<file path="config.mk">
export PLATFORM = ihp-sg13g2
export DESIGN_NAME = ram_req_sequencer
export DESIGN_NICKNAME = d
export VERILOG_FILES = /design/src/rtl/ram_req_sequencer.sv
export SDC_FILE = /design/constraint.sdc
export NUM_CORES = 1
export LEC_CHECK = 0
export ABC_AREA = 1
export BUFFER_PORTS_ARGS = -buffer_cell sg13g2_buf_1
export CORE_MARGIN = 20
export CORE_UTILIZATION = 25
export CTS_CLUSTER_SIZE = 4
export DETAILED_ROUTE_END_ITERATION = 10
export GPL_TIMING_DRIVEN = 0
export HOLD_SLACK_MARGIN = 0.12
export PLACE_DENSITY = 0.48
export SLEW_MARGIN = 20
export SYNTH_ARGS = -nofsm -noshare
export SYNTH_HDL_FRONTEND = slang
export SYNTH_SLANG_ARGS = --single-unit
</file>
<file path="constraint.sdc">
create_clock -name CLK -period 1.1 [get_ports CLK]
set_input_delay 0.22 -clock CLK [delete_from_list [all_inputs] [get_ports CLK]]
set_output_delay 0.22 -clock CLK [all_outputs]
set_load 0.05 [all_outputs]
</file>
<file path="src/rtl/ram_req_sequencer.sv">
// Read/write front-end for the single-port RAM: range check, strobe gating and in-order response FIFO.
// Define RAMSEQ_STATS_EN to add STAT_RD/STAT_WR/STAT_ERR command counters.
module ram_req_sequencer #(
  parameter int ADDR_WIDTH = 12,
  parameter int DATA_WIDTH = 16,
  parameter int RAM_SIZE   = 3072,
  parameter int RSP_DEPTH  = 2
) (
  input  logic                  CLK,
  input  logic                  RST,
  input  logic                  REQ_VALID,
  output logic                  REQ_READY,
  input  logic                  REQ_WRITE,
  input  logic [ADDR_WIDTH-1:0] REQ_ADDR,
  input  logic [DATA_WIDTH-1:0] REQ_WDATA,
  output logic                  RSP_VALID,
  input  logic                  RSP_READY,
  output logic [DATA_WIDTH-1:0] RSP_DATA,
  output logic                  RSP_ERR,
  output logic                  RAM_RDEN,
  output logic                  RAM_WREN,
  output logic [ADDR_WIDTH-1:0] RAM_ADDR,
  output logic [DATA_WIDTH-1:0] RAM_WDATA,
  input  logic [DATA_WIDTH-1:0] RAM_RDATA
`ifdef RAMSEQ_STATS_EN
  ,
  output logic [31:0]           STAT_RD,
  output logic [31:0]           STAT_WR,
  output logic [31:0]           STAT_ERR
`endif
);

  localparam int PW = $clog2(RSP_DEPTH);
  localparam int CW = $clog2(RSP_DEPTH + 1);
  localparam int OW = $clog2(RSP_DEPTH + 2);

  logic                  accept, in_range, push, pop;
  logic                  p_vld_q, p_vld_d, p_rd_q, p_rd_d, p_err_q, p_err_d;
  logic [CW-1:0]         cnt_q, cnt_d;
  logic [PW-1:0]         rd_q, rd_d, wr_q, wr_d;
  logic [OW-1:0]         occ_after;
  logic [DATA_WIDTH-1:0] push_data;
  logic [DATA_WIDTH-1:0] fifo_data [RSP_DEPTH];
  logic                  fifo_err  [RSP_DEPTH];

  function automatic logic [PW-1:0] ptr_inc(input logic [PW-1:0] p);
    return (p == PW'(RSP_DEPTH - 1)) ? '0 : p + 1'b1;
  endfunction

  // A full address space can never be out of range.
  if (RAM_SIZE >= (1 << ADDR_WIDTH)) begin : g_full
    assign in_range = 1'b1;
  end else begin : g_part
    assign in_range = (REQ_ADDR < ADDR_WIDTH'(RAM_SIZE));
  end

  assign RSP_VALID = (cnt_q != '0);
  assign pop       = RSP_VALID & RSP_READY;
  assign push      = p_vld_q;

  // Credit counts the pending stage, so a new accept never overflows the FIFO.
  assign occ_after = OW'(cnt_q) + OW'(p_vld_q) - OW'(pop);
  assign REQ_READY = !RST && (occ_after < OW'(RSP_DEPTH));
  assign accept    = REQ_VALID & REQ_READY;

  assign RAM_RDEN  = accept & !REQ_WRITE & in_range;
  assign RAM_WREN  = accept &  REQ_WRITE & in_range;
  assign RAM_ADDR  = REQ_ADDR;
  assign RAM_WDATA = REQ_WDATA;

  assign push_data = p_rd_q ? RAM_RDATA : '0;
  assign RSP_DATA  = RSP_VALID ? fifo_data[rd_q] : '0;
  assign RSP_ERR   = RSP_VALID ? fifo_err[rd_q]  : 1'b0;

  always_comb begin
    p_vld_d = accept;
    p_rd_d  = accept & !REQ_WRITE & in_range;
    p_err_d = accept & !in_range;
    cnt_d   = cnt_q + CW'(push) - CW'(pop);
    rd_d    = pop  ? ptr_inc(rd_q) : rd_q;
    wr_d    = push ? ptr_inc(wr_q) : wr_q;
  end

  always_ff @(posedge CLK) begin
    if (RST) begin
      p_vld_q <= 1'b0;
      p_rd_q  <= 1'b0;
      p_err_q <= 1'b0;
      cnt_q   <= '0;
      rd_q    <= '0;
      wr_q    <= '0;
    end else begin
      p_vld_q <= p_vld_d;
      p_rd_q  <= p_rd_d;
      p_err_q <= p_err_d;
      cnt_q   <= cnt_d;
      rd_q    <= rd_d;
      wr_q    <= wr_d;
    end
  end

  // Payload storage needs no reset; RSP_* are masked while the FIFO is empty.
  always_ff @(posedge CLK) begin
    if (push && !RST) begin
      fifo_data[wr_q] <= push_data;
      fifo_err[wr_q]  <= p_err_q;
    end
  end

`ifdef RAMSEQ_STATS_EN
  logic [31:0] st_rd_q, st_rd_d, st_wr_q, st_wr_d, st_err_q, st_err_d;

  always_comb begin
    st_rd_d  = st_rd_q  + 32'(RAM_RDEN);
    st_wr_d  = st_wr_q  + 32'(RAM_WREN);
    st_err_d = st_err_q + 32'(accept & !in_range);
  end

  always_ff @(posedge CLK) begin
    if (RST) begin
      st_rd_q  <= '0;
      st_wr_q  <= '0;
      st_err_q <= '0;
    end else begin
      st_rd_q  <= st_rd_d;
      st_wr_q  <= st_wr_d;
      st_err_q <= st_err_d;
    end
  end

  assign STAT_RD  = st_rd_q;
  assign STAT_WR  = st_wr_q;
  assign STAT_ERR = st_err_q;
`endif

endmodule

</file>
<file path="ihp-sg13g2_excerpts/config.mk">
# Some lines of ihp-sg13g2/config.mk
# A value set with ?= is a default, which the design's own settings replace.
export DONT_USE_CELLS += \
sg13g2_lgcp_1 \
sg13g2_sighold \
sg13g2_slgcp_1 \
sg13g2_dfrbp_2
export MIN_ROUTING_LAYER    ?= Metal2
export MAX_ROUTING_LAYER    ?= Metal5
</file>
<file path="ihp-sg13g2_excerpts/tech.lef">
# Some lines of ihp-sg13g2/lef/sg13g2_tech.lef
LAYER Metal1
  TYPE ROUTING ;
  DIRECTION HORIZONTAL ;
  PITCH 0.42 ;
  WIDTH 0.16 ;
END Metal1
LAYER Metal2
  TYPE ROUTING ;
  DIRECTION VERTICAL ;
  PITCH 0.48 ;
  WIDTH 0.20 ;
END Metal2
LAYER Metal3
  TYPE ROUTING ;
  DIRECTION HORIZONTAL ;
  PITCH 0.42 ;
  WIDTH 0.20 ;
END Metal3
LAYER Metal4
  TYPE ROUTING ;
  DIRECTION VERTICAL ;
  PITCH 0.48 ;
  WIDTH 0.20 ;
END Metal4
LAYER Metal5
  TYPE ROUTING ;
  DIRECTION HORIZONTAL ;
  PITCH 0.42 ;
  WIDTH 0.20 ;
END Metal5
# Some lines of ihp-sg13g2/lef/sg13g2_stdcell.lef
SITE CoreSite
  CLASS CORE ;
  SIZE 0.48 BY 3.78 ;
END CoreSite
</file>
<file path="ihp-sg13g2_excerpts/setRC.tcl">
# Some lines of ihp-sg13g2/setRC.tcl
# kohm/um and pF/um, for estimates until the routed wires are extracted.
set_layer_rc -layer Metal2 -resistance 2.53519E-03 -capacitance 1.69121E-04
set_layer_rc -layer Metal3 -resistance 1.54329E-03 -capacitance 1.82832E-04
set_layer_rc -layer Metal4 -resistance 6.31424E-04 -capacitance 1.66454E-04
set_layer_rc -layer Metal5 -resistance 6.84051E-04 -capacitance 8.57431E-05
set_wire_rc -signal -resistance 2.07259E-03 -capacitance 1.73072E-04
set_wire_rc -clock -resistance 2.48603E-03 -capacitance 1.44812E-04
</file>
<file path="ihp-sg13g2_excerpts/cells.lib">
/* An excerpt, not the whole library; the values are those that the flow read. It holds, for a
   selection of cell families, the type with the most instances after synthesis of the first run. It
   also covers part of the worst setup path after layout of the first run. Some of that path's arcs
   have their delay table, with only the index points near the path's slews and loads. Other cells,
   attributes and tables are omitted. */
/* ihp-sg13g2/lib/sg13g2_stdcell_typ_1p20V_25C.lib */
library (sg13g2_stdcell_typ_1p20V_25C) {
  delay_model : table_lookup;
  capacitive_load_unit (1,pf);
  leakage_power_unit : "1pW";
  time_unit : "1ns";
  voltage_unit : "1V";
  nom_temperature : 25;
  nom_voltage : 1.2;
  operating_conditions (sg13g2_stdcell_typ_1p20V_25C) {
    process : 1;
    temperature : 25;
    voltage : 1.2;
  }
  lu_table_template (TIMING_DELAY_7x7ds1) {
    variable_1 : input_net_transition;
    variable_2 : total_output_net_capacitance;
  }
  cell (sg13g2_buf_2) {
    area : 9.072;
    pin (X) {
      direction : "output";
      function : "A";
      timing () {
        related_pin : "A";
        timing_sense : positive_unate;
        timing_type : combinational;
        cell_fall (TIMING_DELAY_7x7ds1) {
          index_1 ("0.0186, 0.0966, 0.174");
          index_2 ("0.001, 0.0468");
          values ( \
            "0.0610477, 0.122568", \
            "0.0973287, 0.160149", \
            "0.121182, 0.185907" \
          );
        }
      }
    }
    pin (A) {
      direction : "input";
      capacitance : 0.00261926;
    }
  }
  cell (sg13g2_dfrbpq_1) {
    area : 48.9888;
    cell_leakage_power : 510.516;
    pin (Q) {
      direction : "output";
      function : "IQ";
    }
    pin (CLK) {
      direction : "input";
      capacitance : 0.00276968;
    }
    pin (D) {
      direction : "input";
      capacitance : 0.00141962;
    }
    pin (RESET_B) {
      direction : "input";
      capacitance : 0.00508666;
    }
    ff (IQ,IQN) {
      clear : "RESET_B'";
      clocked_on : "CLK";
      next_state : "D";
    }
  }
  cell (sg13g2_dfrbpq_2) {
    area : 50.8032;
    pin (Q) {
      direction : "output";
      function : "IQ";
      timing () {
        related_pin : "CLK";
        timing_sense : non_unate;
        timing_type : rising_edge;
        cell_fall (TIMING_DELAY_7x7ds1) {
          index_1 ("0.0186, 0.0966, 0.174");
          index_2 ("0.001, 0.0468");
          values ( \
            "0.166796, 0.229169", \
            "0.204373, 0.266674", \
            "0.229688, 0.291984" \
          );
        }
      }
    }
    pin (CLK) {
      direction : "input";
      capacitance : 0.00277906;
    }
    pin (D) {
      direction : "input";
      capacitance : 0.00142328;
    }
    pin (RESET_B) {
      direction : "input";
      capacitance : 0.00513072;
    }
    ff (IQ,IQN) {
      clear : "RESET_B'";
      clocked_on : "CLK";
      next_state : "D";
    }
  }
  cell (sg13g2_inv_1) {
    area : 5.4432;
    cell_leakage_power : 63.0032;
    pin (Y) {
      direction : "output";
      function : "!(A)";
    }
    pin (A) {
      direction : "input";
      capacitance : 0.00286745;
    }
  }
  cell (sg13g2_nand3_1) {
    area : 9.072;
    pin (Y) {
      direction : "output";
      function : "!(A*B*C)";
      timing () {
        related_pin : "A";
        timing_sense : negative_unate;
        timing_type : combinational;
        cell_rise (TIMING_DELAY_7x7ds1) {
          index_1 ("0.0186, 0.0966");
          index_2 ("0.001, 0.0234");
          values ( \
            "0.0256186, 0.0893872", \
            "0.0492942, 0.132368" \
          );
        }
      }
    }
    pin (A) {
      direction : "input";
      capacitance : 0.00287977;
    }
    pin (B) {
      direction : "input";
      capacitance : 0.00300949;
    }
    pin (C) {
      direction : "input";
      capacitance : 0.00297917;
    }
  }
  cell (sg13g2_nor3_2) {
    area : 16.3296;
    pin (Y) {
      direction : "output";
      function : "!(A+B+C)";
      timing () {
        related_pin : "C";
        timing_sense : negative_unate;
        timing_type : combinational;
        cell_fall (TIMING_DELAY_7x7ds1) {
          index_1 ("0.0186, 0.0966");
          index_2 ("0.001, 0.0468");
          values ( \
            "0.0219158, 0.0750388", \
            "0.0433905, 0.121461" \
          );
        }
      }
    }
    pin (A) {
      direction : "input";
      capacitance : 0.00575969;
    }
    pin (B) {
      direction : "input";
      capacitance : 0.0057518;
    }
    pin (C) {
      direction : "input";
      capacitance : 0.00557185;
    }
  }
  cell (sg13g2_o21ai_1) {
    area : 9.072;
    cell_leakage_power : 126.64;
    pin (Y) {
      direction : "output";
      function : "!((A1+A2)*B1)";
      timing () {
        related_pin : "A2";
        timing_sense : negative_unate;
        timing_type : combinational;
        cell_rise (TIMING_DELAY_7x7ds1) {
          index_1 ("0.0186, 0.0966");
          index_2 ("0.001, 0.0234");
          values ( \
            "0.0584838, 0.216364", \
            "0.0878974, 0.251992" \
          );
        }
      }
    }
    pin (A1) {
      direction : "input";
      capacitance : 0.00337155;
    }
    pin (A2) {
      direction : "input";
      capacitance : 0.0033406;
    }
    pin (B1) {
      direction : "input";
      capacitance : 0.00320963;
    }
  }
}
</file>
* Word-level counts from Yosys, hierarchy flattened
Memory sizes are Yosys's and may differ from the RTL's. A register that Yosys moved wholly into a read port is not among the register bits. Index checks and enable logic that the tools add are counted.
Word-level totals: flip-flop bits (word level) 7, memory bits (writable) 34, input port bits 49, output and inout bits 49, word-level logic and storage cells 38, memories 2
Memories:
- fifo_data | depth 2, width 16, rd ports 1, clocked after Yosys merged registers in 1, wr ports 1, line 43 | logic [DATA_WIDTH-1:0] fifo_data [RSP_DEPTH];
- fifo_err | depth 2, width 1, rd ports 1, clocked after Yosys merged registers in 1, wr ports 1, line 44 | logic fifo_err [RSP_DEPTH];
Operators by class: $add $sub $neg 4, magnitude comparators 2, muxes and demuxes 11, bitwise logic cells 7, reduce and logical (&&, ||, !) cells 6
Operator list (number):
- 16-bit 2-to-1 mux | 2
- 12-bit less-than comparator, second input constant | 1
- 1-bit 2-to-1 mux | 9
- 1-bit bitwise AND | 7
- 1-bit zero test | 3
- 1-bit adder, second input constant | 2
- 2-bit by 1-bit adder with 2-bit output | 1
- 1-bit logical AND | 2
- 2-bit less-than comparator, second input constant | 1
- 2-bit nonzero test | 1
- 2-bit by 1-bit subtractor with 2-bit output | 1

* Logic depth before layout (Yosys ltp)
Gate-level depths: netlist of the first run.
depth after elaboration 8, gate-level depth with buffers 7, gate-level depth less buffers 7

* Worst setup path before layout of the first run
OpenSTA, ideal clock, no wires.
path type register to output, start register cnt_q[0], end output RAM_RDEN, arrival time 1.128 ns, path slack -0.248 ns, cell stages (with the launch flop) 8, path buffers 0, cells stage by stage dfrbpq_1 inv_4 nand3_1 nand2_2 nand2_2 nand2_2 nand3_1 nor3_1
On the way: cells in the longest elaborated chain, start to end 8, elaborated cells on any way between the ends 9, those cells by class add/sub: 2; order compare: 1; bitwise: 4; reduce/logical: 2
RTL lines:
- start: declaration | line 39 | logic [CW-1:0] cnt_q, cnt_d;
- start signal: assignment | line 96 | cnt_q <= cnt_d;
- branches (longest 2 deep; another with 2-bit by 1-bit adder with 2-bit output)
- 2-bit by 1-bit subtractor with 2-bit output * | line 62 | assign occ_after = OW'(cnt_q) + OW'(p_vld_q) - OW'(pop);
- 2-bit less-than comparator * | line 63 | assign REQ_READY = !RST && (occ_after < OW'(RSP_DEPTH));
- 1-bit logical AND * | line 63
- 1-bit bitwise AND * | line 64 | assign accept = REQ_VALID & REQ_READY;
- 1-bit bitwise AND * (2 in series) | line 66 | assign RAM_RDEN = accept & !REQ_WRITE & in_range;
- end: declaration | line 20 | output logic RAM_RDEN,
Mark *: on every way between the ends.

* Final worst setup path of the first run
start register cnt_q[0], end output RAM_WREN
On the way: cells in the longest elaborated chain, start to end 8, elaborated cells on any way between the ends 9, those cells by class add/sub: 2; order compare: 1; bitwise: 4; reduce/logical: 2
RTL lines:
- branches (longest 2 deep; another with 2-bit by 1-bit adder with 2-bit output)
- 2-bit by 1-bit subtractor with 2-bit output * | line 62
- 2-bit less-than comparator * | line 63
- 1-bit logical AND * | line 63
- 1-bit bitwise AND * | line 64
- 1-bit bitwise AND * (2 in series) | line 67 | assign RAM_WREN = accept & REQ_WRITE & in_range;
- end: declaration | line 21 | output logic RAM_WREN,
Marked as above.

* Cells and area after synthesis of the first run, for the excerpt's cell types
Cells by type:
- o21ai_1 | number 47, area 426.4 µm²
- dfrbpq_1 | number 42, area 2057.5 µm²
- inv_1 | number 38, area 206.8 µm²
- nand3_1 | number 32, area 290.3 µm²
- buf_2 | number 6, area 54.4 µm²
- nor3_2 | number 1, area 16.3 µm²
- other types (15) | number 93, area 838.3 µm²
- total | number 259, area 3890.1 µm²

* Slew, load and delay along the final worst setup path of the first run
With extracted wires. A load is pins plus wire; the timer also models wire resistance, so a delay can differ from the table's value at that load.
Start of the path: path type register to output, clock arrival at the launching flip-flop 0.2306 ns
Arc by arc:
- dfrbpq_2 | arc CLK to Q, edge in and out rise to fall, input wire delay 0.0000 ns, slew at the input 0.0451 ns, fanout 3, load 0.0192 pF, cell delay 0.2043 ns, output arrival 0.4349 ns
- buf_2 | arc A to X, edge in and out fall to fall, input wire delay 0.0001 ns, slew at the input 0.0421 ns, fanout 2, load 0.0076 pF, cell delay 0.0809 ns, output arrival 0.5160 ns
- o21ai_1 | arc A2 to Y, edge in and out fall to rise, input wire delay 0.0000 ns, slew at the input 0.0254 ns, fanout 2, load 0.0110 pF, cell delay 0.1319 ns, output arrival 0.6479 ns
- buf_1 | arc A to X, edge in and out rise to rise, input wire delay 0.0001 ns, slew at the input 0.1391 ns, fanout 1, load 0.0057 pF, cell delay 0.1084 ns, output arrival 0.7564 ns
- nand3_1 | arc A to Y, edge in and out rise to fall, input wire delay 0.0001 ns, slew at the input 0.0366 ns, fanout 2, load 0.0085 pF, cell delay 0.0963 ns, output arrival 0.8528 ns
- nand3_1 | arc A to Y, edge in and out fall to rise, input wire delay 0.0000 ns, slew at the input 0.0952 ns, fanout 1, load 0.0053 pF, cell delay 0.0649 ns, output arrival 0.9176 ns
- buf_4 | arc A to X, edge in and out rise to rise, input wire delay 0.0000 ns, slew at the input 0.0530 ns, fanout 5, load 0.0256 pF, cell delay 0.1092 ns, output arrival 1.0269 ns
- nor3_2 | arc C to Y, edge in and out rise to fall, input wire delay 0.0006 ns, slew at the input 0.0421 ns, fanout 1, load 0.0102 pF, cell delay 0.0406 ns, output arrival 1.0680 ns
- buf_8 | arc A to X, edge in and out fall to fall, input wire delay 0.0001 ns, slew at the input 0.0464 ns, fanout 1, load 0.0536 pF, cell delay 0.0945 ns, output arrival 1.1626 ns
At the end point: arrival time 1.1635 ns, data required time 0.8800 ns, path slack -0.2835 ns

==> flow_summary.json, run 1 <==
{
  "n_antenna_cell": 0,
  "drv_slew": 0,
  "vias": 2062,
  "setup_viol_count_final": 23,
  "ir_drop_mv": 7.54,
  "report.power.total_w": 0.00378,
  "fin_crit_sh_pct": 126,
  "grt_remaining_overflow": 0,
  "crit_path_start_kind": "register",
  "p_clk_share_pct": 18.0,
  "first_pass_iters": 4,
  "cts_buffer_depth": 2,
  "swShare_pct": 21.4,
  "ys_seq_area_share_pct": 52.9,
  "nWellTaps": 0,
  "port_buffers": 71,
  "required_ns": 0.88,
  "outcome": "finished, violations left",
  "preCtsSetupSlack_ns": -0.473,
  "yosysWarningCount": 1,
  "num_io_pins": 98,
  "violations": "setup timing",
  "ant_nets": 0,
  "gp_congestion": 0.590,
  "cts_buffers": 9,
  "synth.distinct_cells": 21,
  "rsz0062_at_grt": "yes",
  "start_util_pct": 25.9,
  "setup_slack_ns": -0.283,
  "finalWirelength_um": 10300,
  "power.switching_w": 0.000810,
  "h-tree-depth": 3,
  "drc": 0,
  "tightest_slew_ns": 0.232,
  "place_hpwl_um": 7940,
  "r2r_slack_ns": -0.25,
  "layout_commonest_cell": "buf_1",
  "intPower_w": 0.00297,
  "avgSynthCellArea_um2": 15.0,
  "grt_pass1_vias": 2307,
  "combPwrFrac_pct": 16.9,
  "drv_fanout": 0,
  "cts_tree": "done",
  "slew_headroom_pct": 90.8,
  "grt_pass1_wl_um": 15800,
  "antenna_found_initial": 0,
  "num_rows": 32,
  "timing_hold_violations_final": 0,
  "die-area_um2": 27100,
  "postSynthCellCount": 259,
  "grt_max_degree": 9,
  "drive_gt1_share_pct": 21.1,
  "cts.sinks": 42,
  "fp.dieH_um": 165,
  "core_area_um2": 15000,
  "synth_seq_cells": 42,
  "syn_area_um2": 3890,
  "critPathCaptureType": "primary output",
  "power_density_nw_per_um2": 639,
  "wl_per_cell_um": 24.0,
  "cap_violations": 0,
  "synthToLayoutAreaGrowth_pct": 52.1,
  "arrival_ns": 1.16,
  "layout_common_cells": "buf_1 (108), o21ai_1 (47), inv_1 (43)",
  "fin_setup_tns_ns": -4.50,
  "clk_latency_ns": 0.23,
  "skew_ns": 0.00332,
  "nNetsFinal": 476,
  "max_freq_mhz": 723,
  "drtIter0Drc": 116,
  "hold_class": "primary input to register",
  "grt.total_usage_pct": 5.37,
  "clk_pin_slew_worst_paths_ns": 0.05,
  "cts-root-buf": "buf_4",
  "die-width_um": 165,
  "fin_cells": 431,
  "period_needed_ns": 1.38,
  "crit_fanout": 5,
  "dp_cells": 384,
  "p_seq_share_pct": 65.1,
  "viasPerCell": 4.78,
  "criticalPathCategory": "register to primary output",
  "leakage_nw": 605
}
## flip-flops by register name (all words and copies together) (netlist names), named ones only
register	cells
rd_q	1
wr_q	1
p_rd_q	1
p_vld_q	1
fifo_err	2
p_err_q	1
cnt_q	2
fifo_data	32
## metrics by stage
step | hold WS [ns] | cell area [um^2] | utilization, %
after floorplan | 0.263 | 4250 | -
after global placement | 0.273 | 4770 | 31.7
after detailed placement | 0.275 | 4860 | 32.3
after CTS | 0.142 | 5890 | 39.2
after global routing | 0.154 | 5910 | 39.3
final | 0.164 | 5910 | 39.3
## worst max-delay path: stages, from the launching register on
cell and delay, ns:
dfrbpq_2 0.20, buf_2 0.08, o21ai_1 0.13, buf_1 0.11
nand3_1 0.10, nand3_1 0.06, buf_4 0.11, nor3_2 0.04
buf_8 0.09
## path summary, 6_finish.rpt
| check | startpoint | endpoint | cells past startpoint |
|---|---|---|---|
| worst max register to register | cnt_q[0]$_SDFF_PP0_ | cnt_q[0]$_SDFF_PP0_ | 16 |
| worst max-delay path | cnt_q[0]$_SDFF_PP0_ | RAM_WREN | 8 |
| worst min-delay path | RAM_RDATA[12] | fifo_data[0][12]$_DFFE_PP_ | 3 |
| worst min register to register | rd_q$_SDFFE_PP0P_ | register | 1 |
## cell usage after synthesis
master / count / share of area, %
buf_1: 30 / 5.6
inv_1: 38 / 5.3
nand2b_1: 2 / 0.47
inv_4: 2 / 0.56
dfrbpq_1: 42 / 53
nor3_2: 1 / 0.42
a21oi_1: 23 / 5.4
o21ai_1: 47 / 11
tiehi: 1 / 0.19
nand2_2: 3 / 0.84
nor2b_1: 1 / 0.23
nor3_1: 4 / 0.93
buf_4: 3 / 1.1
buf_8: 3 / 1.8
nand2_1: 6 / 1.1
nor2_1: 10 / 1.9
inv_2: 2 / 0.37
and3_1: 1 / 0.33
nand3_1: 32 / 7.5
a221oi_1: 2 / 0.75
buf_2: 6 / 1.4
## cell families (layout without fill, tap and decap cells)
group / count (synthesis) / after routing / share of synthesized area [%]
buf+inv: 84 / 215 / 16.2
compound gates: 72 / 72 / 17.1
simple gates: 60 / 60 / 13.7
flops: 42 / 42 / 52.9
other cells: 1 / 42 / 0.187
## power groups by stage
stage | clock [W] | sequential [W] | combinational (W)
after global routing | 0.000775 | 0.00247 | 0.000699
after floorplan | 0 | 0.00246 | 0.000378
final | 0.000681 | 0.00246 | 0.000637
after CTS | 0.000710 | 0.00246 | 0.000636
after detailed placement | 0 | 0.00248 | 0.000508
after global placement | 0 | 0.00248 | 0.000494
## final cells by class
class	count	area, um^2
buffer	41	423
clock buffer	9	131
clock inverter	6	32.7
fill	988	9120
inverter	42	249
multi-input combinational	132	1300
sequential	42	2060
tie	42	305
timing repair buffer	117	1410
## what timing repair did
item	4_1_cts	5_1_grt
setup buffers	32	2
hold buffers	0	0
pin swaps	7	4
resized for setup	101	7
endpoints found under the setup margin	47	47
gates cloned	0	0
## routing by layer
metal   up-vias  part of all wire [%]  wire length (um)  GRT usage, %
Metal1     1155                     -                 -             -
Metal3        8                    46              4780          9.09
Metal5        -                     0                 0             0
Metal4        0                  0.23                24             0
Metal2      899                    54              5530          12.8
No activity file was read; power rests on OpenSTA's default activity.
==> inputs of run 2 (changes only) <==
- CELL_PAD_IN_SITES_DETAIL_PLACEMENT: default -> 0
- CELL_PAD_IN_SITES_GLOBAL_PLACEMENT: default -> 1
- PLACE_DENSITY: 0.48 -> 0.6
==> run 2 against run 1 <==
The run still ends with setup timing unresolved. Die area unchanged. Worst setup slack better by 0.064 ns. Total power up 0.64%. Fmax up 4.8%. Global-route usage down 0.14 points. Wire length down 2.2%. First-iteration DRC count down 47%. Final area up 0.77%. Clock power up 1%. Critical path depth up 1. Utilization up 0.30 points. Clock skew up 0.00090 ns.
==> flow_summary.json, run 2 (synthesis results as in run 1) <==
{
  "swShare_pct": 21.4,
  "combPwrFrac_pct": 17.3,
  "preCtsSetupSlack_ns": -0.480,
  "leakage_nw": 609,
  "slew_headroom_pct": 90.6,
  "grt_pass1_vias": 2228,
  "grt.busiest_layer": "Metal2",
  "cts_tree": "done",
  "drv_slew": 0,
  "arrival_ns": 1.10,
  "clk_pin_slew_worst_paths_ns": 0.04,
  "cts_buffers": 9,
  "antenna_found_initial": 0,
  "postCtsHoldBufs": 0,
  "outcome": "finished, violations left",
  "cts-root-buf": "buf_4",
  "synthToLayoutAreaGrowth_pct": 53.2,
  "max_freq_mhz": 758,
  "grt_use_metal3_pct": 9.10,
  "ir_drop_mv": 6.88,
  "regArea_um2": 2060,
  "gp_congestion": 0.558,
  "grt_pass1_wl_um": 15300,
  "grt.total_usage_pct": 5.24,
  "cap_violations": 0,
  "intPower_w": 0.00299,
  "crit_fanout": 5,
  "crit_path_start_kind": "register",
  "criticalPathCategory": "register to primary output",
  "drc": 0,
  "port_buffers": 71,
  "largest_reg_flops": 32,
  "timing_hold_violations_final": 0,
  "drv_fanout": 0,
  "critical_path.startpoint": "cnt_q[0]$_SDFF_PP0_",
  "viasPerCell": 4.78,
  "num_rows": 32,
  "drtIter0Drc": 62,
  "report.power.total_w": 0.00380,
  "setup_slack_ns": -0.220,
  "use_metal4_pct": 0,
  "layout_common_cells": "buf_1 (95), o21ai_1 (47), inv_1 (42), tiehi (42), dfrbpq_1 (38)",
  "clk_latency_ns": 0.23,
  "r2r-start": "p_vld_q$_SDFF_PP0_",
  "num_io_pins": 98,
  "grt_max_degree": 9,
  "nWellTaps": 0,
  "hold_start": "RST",
  "period_needed_ns": 1.32,
  "multiInputGateArea_um2": 1290,
  "place_hpwl_um": 7970,
  "reg_top3": "fifo_data (32), cnt_q (2), fifo_err (2)",
  "vias": 2011,
  "fill_cells": 959,
  "finalWirelength_um": 10100,
  "h-tree-depth": 3,
  "layout_commonest_cell": "buf_1",
  "power_density_nw_per_um2": 638,
  "ant_nets": 0,
  "cts.sinks": 42,
  "hold_class": "primary input to register",
  "p_seq_share_pct": 64.6,
  "violations": "setup timing",
  "first_pass_iters": 4,
  "cts_buffer_depth": 2,
  "core_area_um2": 15000,
  "setup_viol_count_final": 21,
  "nNetsFinal": 466,
  "drive_gt1_share_pct": 22.1,
  "wl_per_cell_um": 24.0,
  "fin_util_pct": 39.6,
  "p_clk_share_pct": 18.1,
  "required_ns": 0.88,
  "die-width_um": 165,
  "start_util_pct": 25.9,
  "power.switching_w": 0.000815,
  "regMostFlops": "fifo_data",
  "skew_ns": 0.00422,
  "rsz0062_at_grt": "yes",
  "fin_crit_sh_pct": 120,
  "tightest_slew_ns": 0.235,
  "n_antenna_cell": 0,
  "critPathCaptureType": "primary output",
  "fp.dieH_um": 165,
  "grt_remaining_overflow": 0,
  "die-area_um2": 27100,
  "use_metal2_pct": 12.2
}
[run 2: cell count changes in the layout (fill, tap and decap cells not counted), sizes merged]
cell  delta
buf     -10
[run 2: final cells by class]
type | instances | share of cell area [%]
Sequential cell | 42 | 34.6
Timing Repair Buffer | 106 | 23.3
Multi-Input combinational cell | 132 | 21.6
Buffer | 42 | 8.22
Tie cell | 42 | 5.11
Inverter | 42 | 4.38
Clock buffer | 9 | 2.19
Clock inverter | 6 | 0.548
[run 2: layer usage]
| layer | up-vias | wire (um) |
|---|---|---|
| Metal5 | - | 0 |
| Metal4 | 0 | 39 |
| Metal3 | 10 | 4640 |
| Metal2 | 866 | 5420 |
| Metal1 | 1135 | - |
[run 2: timing repair]
action | 4_1_cts | 5_1_grt
setup buffers | 20 | 2
resized for setup | 110 | 8
setup endpoints to repair | 47 | 42
pin swaps | 14 | 1
[run 2: power by group through the flow]
stage          registers [W]  logic, W  clock network, W
6_report             0.00246  0.000657          0.000688
5_1_grt              0.00247  0.000725          0.000769
4_1_cts              0.00246  0.000651          0.000713
3_5_place_dp         0.00248  0.000511                 0
3_3_place_gp         0.00248  0.000493                 0
2_1_floorplan        0.00246  0.000378                 0
[run 2: metrics by stage]
stage               instance area [um^2]  std cells  setup TNS, ns  hold slack [ns]
finish                              5960        421          -3.51            0.143
global route                        5960        421          -5.33            0.140
CTS                                 5900        419          -3.18            0.129
detailed placement                  4860        384         -11.06            0.278
global placement                    4770        371          -2.95            0.273
floorplan                           4250        300         -0.204            0.263
[run 2: critical path, stage by stage (launching register included)]
cell and delay, ns:
dfrbpq_2 0.21, inv_4 0.03, nand3_1 0.08, nand2_2 0.06, nand2_2 0.06, nand2_2 0.04, nand3_1 0.09, buf_4 0.11
nor3_2 0.09, buf_8 0.11
[run 2: path summary, 6_finish.rpt]
check	end	slack [ns]	depth (start not counted)
worst max-delay path	RAM_RDEN	-0.22	9
worst min-delay path	cnt_q[1]$_SDFF_PP0_	0.14	2
worst max register to register	fifo_data[1][15]$_DFFE_PP_	0.09	5
worst min register to register	fifo_err[0]$_DFFE_PP_	0.29	2
==> inputs of run 3 (changes only) <==
- clock period: 1.1 -> 1.7 ns (I/O delays scaled with it)
==> run 3 against run 2 <==
The flow now finishes without violations. Utilization down 6.1 points. Global-route usage down 0.41 points. Register-to-register slack better by 0.30 ns. Via count down 5.1%. Flip-flop and latch count unchanged. First-iteration DRC count up 19%. Cell count down 5.2%. Die area unchanged. Critical path depth down 1. Combinational power down 50%. Sequential share of layout area up 6.2 points. Clock power down 36%. Highest routed layer is now Metal5.
==> flow_summary.json, run 3 (synthesis results as in run 1) <==
{
  "outcome": "complete, no violations",
  "clk_pin_slew_worst_paths_ns": 0.05,
  "drive_gt1_share_pct": 11.3,
  "grt_max_degree": 9,
  "nWellTaps": 0,
  "core_area_um2": 15000,
  "cpLargestDelayFamily": "buffers and inverters",
  "fin_crit_sh_pct": 92.5,
  "postPlaceCellArea_um2": 4800,
  "rr_worst_depth": 6,
  "die-width_um": 165,
  "vias": 1908,
  "holdPathStages": 2,
  "n_antenna_cell": 0,
  "port_buffers": 71,
  "min_to": "fifo_err[0]$_DFFE_PP_",
  "largest_reg_flops": 32,
  "crit_chain": "buf_2 > inv_2 > buf_4 > buf_2 > buf_4 > o21ai_1 > a21oi_1 > buf_4",
  "layout_common_cells": "buf_1 (99), o21ai_1 (47), inv_1 (43)",
  "period_needed_ns": 1.57,
  "drtIter0Drc": 74,
  "die-area_um2": 27100,
  "cpPeakStageDelay_ns": 0.17,
  "rsz0062_at_grt": "yes",
  "tightest_slew_ns": 0.412,
  "final_area_um2": 5040,
  "criticalPathCategory": "register to primary output",
  "skew_ns": 0.00437,
  "clk_latency_ns": 0.23,
  "leakage_nw": 637,
  "drc": 0,
  "postCtsHoldBufs": 0,
  "cts_buffers": 9,
  "num_io_pins": 98,
  "slew_headroom_pct": 83.6,
  "grt_remaining_overflow": 0,
  "crit_buf_inv": 6,
  "hold_class": "register to register",
  "crit_path_start_kind": "register",
  "hold_start": "p_err_q$_SDFF_PP0_",
  "r2r-start": "p_vld_q$_SDFF_PP0_",
  "ir_drop_mv": 6.29,
  "timing_hold_violations_final": 0,
  "first_pass_iters": 4,
  "wl_per_cell_um": 23.7,
  "r2r_slack_ns": 0.39,
  "start_util_pct": 25.9,
  "layout_commonest_cell": "buf_1",
  "grt_pass1_vias": 2103,
  "arrival_ns": 1.23,
  "nNetsFinal": 444,
  "cap_violations": 0,
  "regMostFlops": "fifo_data",
  "setup_viol_count_final": 0,
  "max_freq_mhz": 636,
  "place_hpwl_um": 7800,
  "critPathCaptureType": "primary output",
  "slowest_stage": "dfrbpq_1",
  "cts.sinks": 42,
  "h-tree-depth": 3,
  "fp.dieH_um": 165,
  "r2r-end": "fifo_data[0][14]$_DFFE_PP_",
  "viasPerCell": 4.78,
  "gp_congestion": 0.538,
  "synthToLayoutAreaGrowth_pct": 29.5,
  "cts-root-buf": "buf_4",
  "finalWirelength_um": 9460,
  "drv_slew": 0,
  "required_ns": 1.36,
  "crit_fanout": 8,
  "reg_top3": "fifo_data (32), cnt_q (2), fifo_err (2)",
  "cts_tree": "done",
  "drv_fanout": 0,
  "cpMostUsedCell": "buf_4",
  "grt_pass1_wl_um": 14200,
  "cts_buffer_depth": 2,
  "power_density_nw_per_um2": 468,
  "antenna_found_initial": 0,
  "grt.total_usage_pct": 4.83,
  "num_rows": 32,
  "ant_nets": 0,
  "fin_util_pct": 33.5
}
==> run 3: repair_timing <==
| action | in CTS | in global routing |
|---|---|---|
| resized for setup | 12 | 12 |
| endpoints found under the setup margin | 12 | 14 |
| hold endpoints to repair | 0 | 0 |
| gates cloned | 0 | 0 |
| setup buffers | 0 | 0 |
| pin swaps | 0 | 0 |
==> run 3: final cells by class <==
class                           instances  area (um^2)
Sequential cell                        42         2060
Multi-Input combinational cell        132         1200
Clock buffer                            9          131
Tie cell                               42          305
Inverter                               42          245
Fill cell                            1039        10000
Buffer                                 42          386
Timing Repair Buffer                   84          684
Clock inverter                          6         32.7
==> run 3: how the worst max path moves through the flow <==
stage               from      endpoint  slack (ns)  cells after the start
2_1_floorplan  RSP_READY      RAM_RDEN        0.11                      6
3_3_place_gp   RSP_READY      RAM_RDEN        0.11                      8
3_5_place_dp    register   RSP_DATA[6]        0.09                      8
4_1_cts         register  RSP_DATA[13]        0.03                      7
5_1_grt         register   RSP_DATA[6]      -0.002                      8
6_report        register   RSP_DATA[6]        0.13                      8
==> run 3: per-layer routing <==
layer	GRT usage [%]	wire length (um)
Metal5	0	6
Metal4	0	27
Metal3	8.25	4470
Metal2	11.4	4950
==> run 3: where the power goes <==
group / switching [W] / internal (W)
sequential: 0.0000466 / 0.00154
clock: 0.000234 / 0.000205
combinational: 0.000217 / 0.000112
total: 0.000498 / 0.00186
==> run 3: stage by stage <==
stage / std cells / setup TNS [ns] / setup slack (ns) / hold slack (ns) / total power, W
finish: 399 / 0 / 0.127 / 0.291 / 0.00236
global route: 399 / -0.00239 / -0.00239 / 0.277 / 0.00246
CTS: 399 / 0 / 0.0277 / 0.280 / 0.00237
detailed placement: 384 / 0 / 0.0880 / 0.283 / 0.00193
global placement: 371 / 0 / 0.113 / 0.272 / 0.00192
floorplan: 300 / 0 / 0.113 / 0.263 / 0.00183
==> run 3: tightest hold or removal path, stage by stage (launching register included) <==
cell and delay (ns):
dfrbpq_1 0.18, inv_1 0.03, a21oi_1 0.05
